`config.mk`:
```
export PLATFORM = asap7
export DESIGN_NAME = ofdm_frame_gen
export DESIGN_NICKNAME = d
export VERILOG_FILES = /design/src/rtl/ofdm_frame_gen.sv
export SDC_FILE = /design/constraint.sdc
export NUM_CORES = 2
export LEC_CHECK = 0
export BUFFER_PORTS_ARGS = -buffer_cell BUFx2_ASAP7_75t_R
export CAP_MARGIN = 15
export CORE_MARGIN = 1.5
export CORE_UTILIZATION = 50
export CORNER = WC
export CTS_CLUSTER_SIZE = 20
export DETAILED_ROUTE_END_ITERATION = 16
export GPL_ROUTABILITY_DRIVEN = 0
export HOLD_SLACK_MARGIN = 10.0
export PLACE_DENSITY = 0.75
export SYNTH_ARGS = -nofsm -noshare
export SYNTH_HDL_FRONTEND = slang
export SYNTH_MEMORY_MAX_BITS = 65536
export SYNTH_SLANG_ARGS = --single-unit
export TNS_END_PERCENT = 100
```
`constraint.sdc`:
```
# times in ps, capacitances in fF
create_clock -name i_clk -period 790 [get_ports i_clk]
set_input_delay 79 -clock i_clk [delete_from_list [all_inputs] [get_ports i_clk]]
set_output_delay 79 -clock i_clk [all_outputs]
set_load 0.5 [all_outputs]
```
`src/rtl/ofdm_frame_gen.sv`:
```
// OFDM transmit framer: preamble A, then for each IFFT symbol a cyclic prefix followed by the body.
// Define OFDM_FRAME_GEN_PINGPONG_EN for two symbol buffers and back-to-back symbols without LOAD gaps.
module ofdm_frame_gen #(
  parameter int unsigned DATA_SIZE = 16,
  parameter int unsigned FFT_SIZE  = 64,
  parameter int unsigned CP_LEN    = 16,
  parameter int unsigned N_SHORT   = 10
) (
  input  logic                 i_clk,
  input  logic                 i_reset_n,
  input  logic                 i_en,
  input  logic                 i_start,
  input  logic [7:0]           i_num_sym,
  input  logic                 i_valid,
  input  logic [DATA_SIZE-1:0] in_data_i,
  input  logic [DATA_SIZE-1:0] in_data_q,
  output logic                 o_ready,
  output logic                 o_valid,
  output logic [DATA_SIZE-1:0] o_data_i,
  output logic [DATA_SIZE-1:0] o_data_q,
  input  logic                 i_ready,
  input  logic                 i_cfg_we,
  input  logic [3:0]           i_cfg_addr,
  input  logic [DATA_SIZE-1:0] i_cfg_data_i,
  input  logic [DATA_SIZE-1:0] i_cfg_data_q,
  output logic                 o_busy,
  output logic                 o_frame_done
);

  localparam int unsigned PreLen = N_SHORT * 16;
  localparam int unsigned MaxCnt = (PreLen > FFT_SIZE) ? PreLen : FFT_SIZE;
  localparam int unsigned CntW   = $clog2(MaxCnt + 1);
  localparam int unsigned AddrW  = $clog2(FFT_SIZE);
  localparam int unsigned SW     = 2 * DATA_SIZE;

  localparam logic [CntW-1:0]  PreLenC   = CntW'(PreLen);
  localparam logic [CntW-1:0]  FftC      = CntW'(FFT_SIZE);
  localparam logic [CntW-1:0]  CpLastC   = CntW'(CP_LEN - 1);
  localparam logic [AddrW-1:0] CpBaseC   = AddrW'(FFT_SIZE - CP_LEN);
  localparam logic [AddrW-1:0] AddrLastC = AddrW'(FFT_SIZE - 1);

  typedef enum logic [2:0] {StIdle, StPreA, StLoad, StCp, StBody, StDone} state_e;

  state_e               state_q, state_d;
  logic [CntW-1:0]      cnt_q, cnt_d;
  logic [7:0]           sym_left_q, sym_left_d;
  logic [7:0]           load_left_q, load_left_d;
  logic [AddrW-1:0]     wr_cnt_q, wr_cnt_d;
  logic                 wr_sel_q, wr_sel_d;
  logic                 rd_sel_q, rd_sel_d;
  logic [1:0]           full_q, full_d;
  logic                 out_valid_q, out_valid_d;
  logic [DATA_SIZE-1:0] out_di_q, out_di_d;
  logic [DATA_SIZE-1:0] out_dq_q, out_dq_d;

  logic [SW-1:0] sym_buf_q [2][FFT_SIZE];
  logic [SW-1:0] tbl_q [16];

  logic       in_fire, wr_last, adv;
  logic [1:0] full_eff;

  logic             issue, use_buf, start_sym, drain, nxt_full, next_sel, rd_bsel;
  logic [AddrW-1:0] rd_addr;
  logic [SW-1:0]    sample, buf_word;

  assign in_fire  = i_en && i_valid && o_ready;
  assign wr_last  = in_fire && (wr_cnt_q == AddrLastC);
  // A buffer completing this cycle counts as full so the reader can start on it immediately.
  assign full_eff = full_q | (wr_last ? (2'b01 << wr_sel_q) : 2'b00);
  assign adv      = i_en && (!out_valid_q || i_ready);

`ifdef OFDM_FRAME_GEN_PINGPONG_EN
  assign o_ready = (state_q == StLoad) ||
                   ((state_q inside {StPreA, StCp, StBody}) && (load_left_q != 8'd0) &&
                    !full_q[wr_sel_q]);
`else
  assign o_ready = (state_q == StLoad);
`endif

  assign o_valid      = out_valid_q;
  assign o_data_i     = out_di_q;
  assign o_data_q     = out_dq_q;
  assign o_busy       = (state_q != StIdle);
  assign o_frame_done = (state_q == StDone);

  always_comb begin
    state_d     = state_q;
    cnt_d       = cnt_q;
    sym_left_d  = sym_left_q;
    load_left_d = load_left_q;
    wr_cnt_d    = wr_cnt_q;
    wr_sel_d    = wr_sel_q;
    rd_sel_d    = rd_sel_q;
    full_d      = full_q;
    out_valid_d = out_valid_q;
    out_di_d    = out_di_q;
    out_dq_d    = out_dq_q;
    issue       = 1'b0;
    use_buf     = 1'b0;
    start_sym   = 1'b0;
    drain       = 1'b0;
    nxt_full    = 1'b0;
    next_sel    = rd_sel_q;
    rd_bsel     = rd_sel_q;
    rd_addr     = '0;
    sample      = '0;
    buf_word    = '0;

    if (in_fire) begin
      wr_cnt_d = wr_cnt_q + 1'b1;
      if (wr_last) begin
        wr_cnt_d         = '0;
        full_d[wr_sel_q] = 1'b1;
        load_left_d      = load_left_q - 8'd1;
`ifdef OFDM_FRAME_GEN_PINGPONG_EN
        wr_sel_d         = ~wr_sel_q;
`endif
      end
    end

    unique case (state_q)
      StIdle: begin
        if (i_en && i_start) begin
          state_d     = StPreA;
          cnt_d       = '0;
          sym_left_d  = i_num_sym;
          load_left_d = i_num_sym;
          wr_cnt_d    = '0;
          wr_sel_d    = 1'b0;
          rd_sel_d    = 1'b0;
          full_d      = '0;
        end
      end
      StPreA: begin
        if (adv) begin
          if (cnt_q < PreLenC) begin
            issue  = 1'b1;
            sample = tbl_q[cnt_q[3:0]];
            cnt_d  = cnt_q + 1'b1;
          end else begin
            drain    = 1'b1;
            nxt_full = full_eff[rd_sel_q];
          end
        end
      end
      StLoad: begin
        if (adv && full_eff[rd_sel_q]) start_sym = 1'b1;
      end
      StCp: begin
        if (adv) begin
          issue   = 1'b1;
          use_buf = 1'b1;
          rd_addr = CpBaseC + cnt_q[AddrW-1:0];
          if (cnt_q == CpLastC) begin
            state_d = StBody;
            cnt_d   = '0;
          end else begin
            cnt_d = cnt_q + 1'b1;
          end
        end
      end
      StBody: begin
        if (adv) begin
          if (cnt_q < FftC) begin
            issue   = 1'b1;
            use_buf = 1'b1;
            rd_addr = cnt_q[AddrW-1:0];
            cnt_d   = cnt_q + 1'b1;
          end else begin
            drain            = 1'b1;
            sym_left_d       = sym_left_q - 8'd1;
            full_d[rd_sel_q] = 1'b0;
`ifdef OFDM_FRAME_GEN_PINGPONG_EN
            rd_sel_d = ~rd_sel_q;
            next_sel = ~rd_sel_q;
            nxt_full = full_eff[~rd_sel_q];
`endif
          end
        end
      end
      StDone: begin
        if (i_en) state_d = StIdle;
      end
      default: state_d = StIdle;
    endcase

    // Output register has drained the last sample of the current section.
    if (drain) begin
      cnt_d = '0;
      if (sym_left_d == 8'd0) begin
        state_d = StDone;
      end else if (nxt_full) begin
        start_sym = 1'b1;
      end else begin
        state_d = StLoad;
      end
    end

    if (start_sym) begin
      issue   = 1'b1;
      use_buf = 1'b1;
      rd_bsel = next_sel;
      rd_addr = CpBaseC;
      if (CP_LEN == 1) begin
        state_d = StBody;
        cnt_d   = '0;
      end else begin
        state_d = StCp;
        cnt_d   = CntW'(1);
      end
    end

    // Bypass the sample being written this cycle so a just-completed buffer reads correctly.
    buf_word = sym_buf_q[rd_bsel][rd_addr];
    if (in_fire && (wr_sel_q == rd_bsel) && (wr_cnt_q == rd_addr)) begin
      buf_word = {in_data_i, in_data_q};
    end
    if (use_buf) sample = buf_word;

    if (adv) begin
      out_valid_d = issue;
      if (issue) {out_di_d, out_dq_d} = sample;
    end
  end

  always_ff @(posedge i_clk or negedge i_reset_n) begin
    if (!i_reset_n) begin
      state_q     <= StIdle;
      cnt_q       <= '0;
      sym_left_q  <= '0;
      load_left_q <= '0;
      wr_cnt_q    <= '0;
      wr_sel_q    <= 1'b0;
      rd_sel_q    <= 1'b0;
      full_q      <= '0;
      out_valid_q <= 1'b0;
      out_di_q    <= '0;
      out_dq_q    <= '0;
    end else begin
      state_q     <= state_d;
      cnt_q       <= cnt_d;
      sym_left_q  <= sym_left_d;
      load_left_q <= load_left_d;
      wr_cnt_q    <= wr_cnt_d;
      wr_sel_q    <= wr_sel_d;
      rd_sel_q    <= rd_sel_d;
      full_q      <= full_d;
      out_valid_q <= out_valid_d;
      out_di_q    <= out_di_d;
      out_dq_q    <= out_dq_d;
    end
  end

  // Storage arrays are deliberately not reset; the preamble table survives reset.
  always_ff @(posedge i_clk) begin
    if (in_fire) sym_buf_q[wr_sel_q][wr_cnt_q] <= {in_data_i, in_data_q};
    if (i_en && i_cfg_we && (state_q == StIdle)) begin
      tbl_q[i_cfg_addr] <= {i_cfg_data_i, i_cfg_data_q};
    end
  end

endmodule
```
==> run summary <==
The run finished, with violations left. The checks that failed: setup timing. The tools report the total length of routed wires as 46300 µm. The final critical path takes up 102% of the cycle. For this run, the top clock speed supported by timing is 1240 MHz.

For this design the static power due to leakage is 25.4 µW. The most critical setup path has its startpoint at state_q[0]. Clock net sink count: 2619. Ranked by total cell area, the synthesized netlist is headed by DFFHQNx1 (43%), AO21x1 (21%), NOR2x1 (13%), BUFx2 (6.0%), OA211x2 (4.4%). In this run the cell area of the synthesized design comes to 0.00173 mm². Across all hold checks on the routed design, the worst slack comes to 31.7 ps. For the required time of the critical path, the log shows 930 ps.

For this configuration, the core starts out at a cell density of 50.2%. For the worst flop-to-flop path, the logic depth is 12. In this run switching power makes up 26.7% of total power. After Yosys synthesis, full adders, half adders and majority gates account for 0% of the synthesized area.

The synthesized netlist devotes 28.0% of its cell area to compound gates. Shortest period the worst path allows: 806 ps. In the detailed route, the total length drawn on M4 is 7890 µm. The final cell count without fillers is 14000, and the detailed-route via count is 125000.

Pin placement for this block handled 119 I/O pins. After floorplanning, the core was divided into 217 placement rows. The post-route clock skew is 23.0 ps, and the instance area at placement is 0.00172 mm².

The global-route wire length before repair was 65900 µm. The clock latency on the worst-skew pair was 171 ps; the cell count after synthesis was 13500. In the routed layout, each cell is associated on average with a via count of 8.87. The combinational group share of total power was 20.8%; the count of maximum capacitance violations was 0. The end of the worst register-to-register path was o_data_i[1].

The die is 61.8 µm wide. For the final worst setup slack, the log shows -16.4 ps. The critical path in this run is classified as register to register. The power density normalized to cell area works out to 4450 mW/mm².

Summed over all nets, the switching power comes to 2160 µW. The tools report the number of failing hold endpoints at the final stage as 0. Counting distinct cell types in the post-synthesis netlist gives 47. The actual slew at the worst max-slew pin came out at 282 ps.

The via count of the first global-routing pass is 106000. The run gives 29600 µm as the final HPWL from detailed placement. The tools report the count of nets left with antenna violations after detail routing as 0. For this run, the register share of the synthesized area comes to 44.5%. At the end of the flow, the number of nets in the layout was 13400.

Kind of start point of the critical path: a register. For this run, the leading register cell type out of synthesis is DFFHQNx1. The run gives 0.00182 mm² as the post-route cell area.

The internal power summed over all cells is 5900 µW. The count of input and output buffers came out at 118. Type of the worst min-delay path: primary input to register. The worst setup path is captured at a register. Clock tree synthesis inserted a total of 155 buffers. After clock tree synthesis, the clock-pin slew on the worst setup and hold paths is 22 ps. The signal arrival time at the worst endpoint was 946 ps; the average cell area after synthesis was 0.128 µm². The die covers 0.00382 mm². The cell sitting at the root of the clock tree is a BUFx16f. The number of synthesized register bits was 2619. The share of the synthesized area in the top cell type was 43.2%. For this block, the initial DRC count from the detailed router was 3638. Across all register-to-register paths, the minimum setup slack is -16 ps. From synthesis to final layout, the design area changed by 5.32%. The M3 layer wire length in the routed design is 21500 µm. Registers are responsible for 46.0% of the overall power.

The routed length per placed instance was 3.30 µm. The number of warning messages in the yosys log is 1. Reg-to-reg startpoint: state_q[0]. Headroom to the max-slew limit came out at 11.7%.

In this run the number of H-tree levels came out at 4. Cells with a size suffix above 1 make up 17.9% of the layout. The final design utilization was 52.8%; the area fraction in and, or, nand and nor cells after synthesis was 20.4%. The tools report the number of iterations in the first detailed-routing pass as 8. The top cell type by total area after synthesis is DFFHQNx1. Setup repair after global routing could not meet its margin everywhere. Following the worst setup path forward leads to its endpoint at o_data_i[1]. The top fanout value on the critical path works out to 25. The worst-case clock buffer depth is 4, and the pin count of the biggest net entering global routing is 83. The logs give 15 for the setup violation total in the final timing report and 0 for the number of inserted diodes. The total area inside the core boundary comes to 0.00344 mm². The peak supply drop was 0.00277 V; the routed length on M2 was 15600 µm. By area, the combinational part of the netlist is dominated by compound AO/OA/AOI/OAI gates. Remaining routing DRC violations: 0. The count of final max-slew check failures is 0, and the combined global-route utilization of all metal layers is 13.8%. TritonCTS built the clock tree. Summing the areas of all xor and xnor instances in the mapped netlist gives 0.0743% of the synthesized area. After global routing the overflow that remains totals 0. The share of flip-flops with an asynchronous set or reset was 2.25%.

For the placed instance count, the log shows 13600. The share of total power dissipated in the clock network is 33.3%. The y dimension of the die was 61.8 µm.
layout make-up:
cell class	count	area (µm²)
inverter	315	14.0
multi-input combinational	9130	839
clock buffer	205	72.1
tie	59	2.58
tap	653	19.0
timing repair buffer	1048	102
sequential	2619	769
fill	16700	1620
clock inverter	7	1.60
worst max-delay path, stage by stage, from the launching register on:
cell         delay [ps]
DFFASRHQNx1         111
BUFx6f               42
BUFx4f               30
OR4x1                74
AO21x2               79
BUFx6f               66
BUFx2                64
AO21x1               37
OA211x2              53
OR3x1                55
AND3x1               52
AOI211x1             43
AO221x2              50
worst min path at each step:
stage                              to  depth (start not counted)              start
floorplan                    cnt_q[0]                          0          i_reset_n
global placement    sym_buf_q[0][351]                          3  sym_buf_q[0][351]
detailed placement  sym_buf_q[0][351]                          3  sym_buf_q[0][351]
CTS                     tbl_q[15][29]                          4   i_cfg_data_i[13]
global route        sym_buf_q[0][667]                          3      in_data_i[11]
finish              sym_buf_q[0][675]                          3       in_data_q[3]
state kept, by name, summed over array words and instances (netlist names):
register	flops
sym_buf_q	2048
tbl_q	512
o_data_i	16
o_data_q	16
cnt_q	8
sym_left_q	8
wr_cnt_q	6
state_q	3
full_q	1
o_valid	1
layout by cell type (no fill, tap or decap), drive strengths merged, types with 6 or more instances in the layout:
| master | netlist | routed |
|---|---|---|
| NOR2 | 2572 | 2572 |
| TIEHI | 1 | 59 |
| AND3 | 496 | 496 |
| AO221 | 63 | 63 |
| AND5 | 6 | 6 |
| OR3 | 345 | 345 |
| AO21 | 4063 | 4063 |
| DFFHQN | 2560 | 2560 |
| INV | 315 | 319 |
| OR2 | 30 | 30 |
| OAI21 | 31 | 31 |
| OA21 | 94 | 94 |
| AO222 | 39 | 39 |
| BUF | 1442 | 1253 |
| AND2 | 208 | 208 |
| NAND2 | 285 | 286 |
| AOI211 | 21 | 21 |
| XNOR2 | 7 | 7 |
| DFFASRHQN | 59 | 59 |
| OAI22 | 20 | 20 |
| OR4 | 17 | 17 |
| OA211 | 656 | 656 |
| AO33 | 35 | 35 |
| AO22 | 6 | 6 |
| OR5 | 7 | 7 |
| AO32 | 45 | 45 |
| AOI21 | 27 | 27 |
| AND4 | 42 | 42 |
synth_stat cells, types with 35 or more instances:
library cell / number
OA211x2: 656
AO221x1: 41
INVx1: 314
DFFHQNx1: 2560
NAND2x1: 284
AO32x1: 45
OR3x1: 345
AND3x1: 495
AO33x2: 35
NOR2x1: 2572
BUFx2: 1422
DFFASRHQNx1: 59
AO21x1: 4063
OA21x2: 94
AND2x2: 208
AO222x2: 39
per-layer routing:
layer	global-route usage, %	vias to the layer above	part of all wire (%)
M6	0	4	0.078
M2	32.5	68000	34
M1	-	45700	-
M3	27.3	10100	46
M4	5.33	715	17
M5	2.43	32	2.7
M7	0	-	0.0022
logic make-up after synthesis:
logic type             after synthesis
flip-flops                        2619
AND/OR/NAND/NOR                   4011
other                                1
AO/OA/AOI/OAI                     5110
XOR/XNOR                             8
buffers and inverters             1757
power by group through the flow:
stage / clock network [µW] / logic, µW / registers (µW)
after floorplan: 0 / 1360 / 3800
after global placement: 0 / 1610 / 3810
after detailed placement: 0 / 1620 / 3820
after CTS: 2680 / 1660 / 3720
after global routing: 2770 / 1740 / 3730
final: 2690 / 1680 / 3720
timing repair:
item | 4_1_cts | 5_1_grt
endpoints found under the hold margin | 1436 | 0
hold buffers | 213 | 0
setup buffers | 15 | 7
pin swaps | 17 | 25
gates cloned | 3 | 10
setup endpoints to repair | 32 | 34
through the flow:
step | total power (µW) | TNS [ps] | worst slack, ps
global placement | 5430 | -907 | -53.0
global route | 8240 | -334 | -19.7
detailed placement | 5440 | -1076 | -54.5
CTS | 8060 | 0 | 0.152
finish | 8090 | -105 | -16.4
floorplan | 5150 | 0 | 22.3
(Power assumes the default switching activity.)
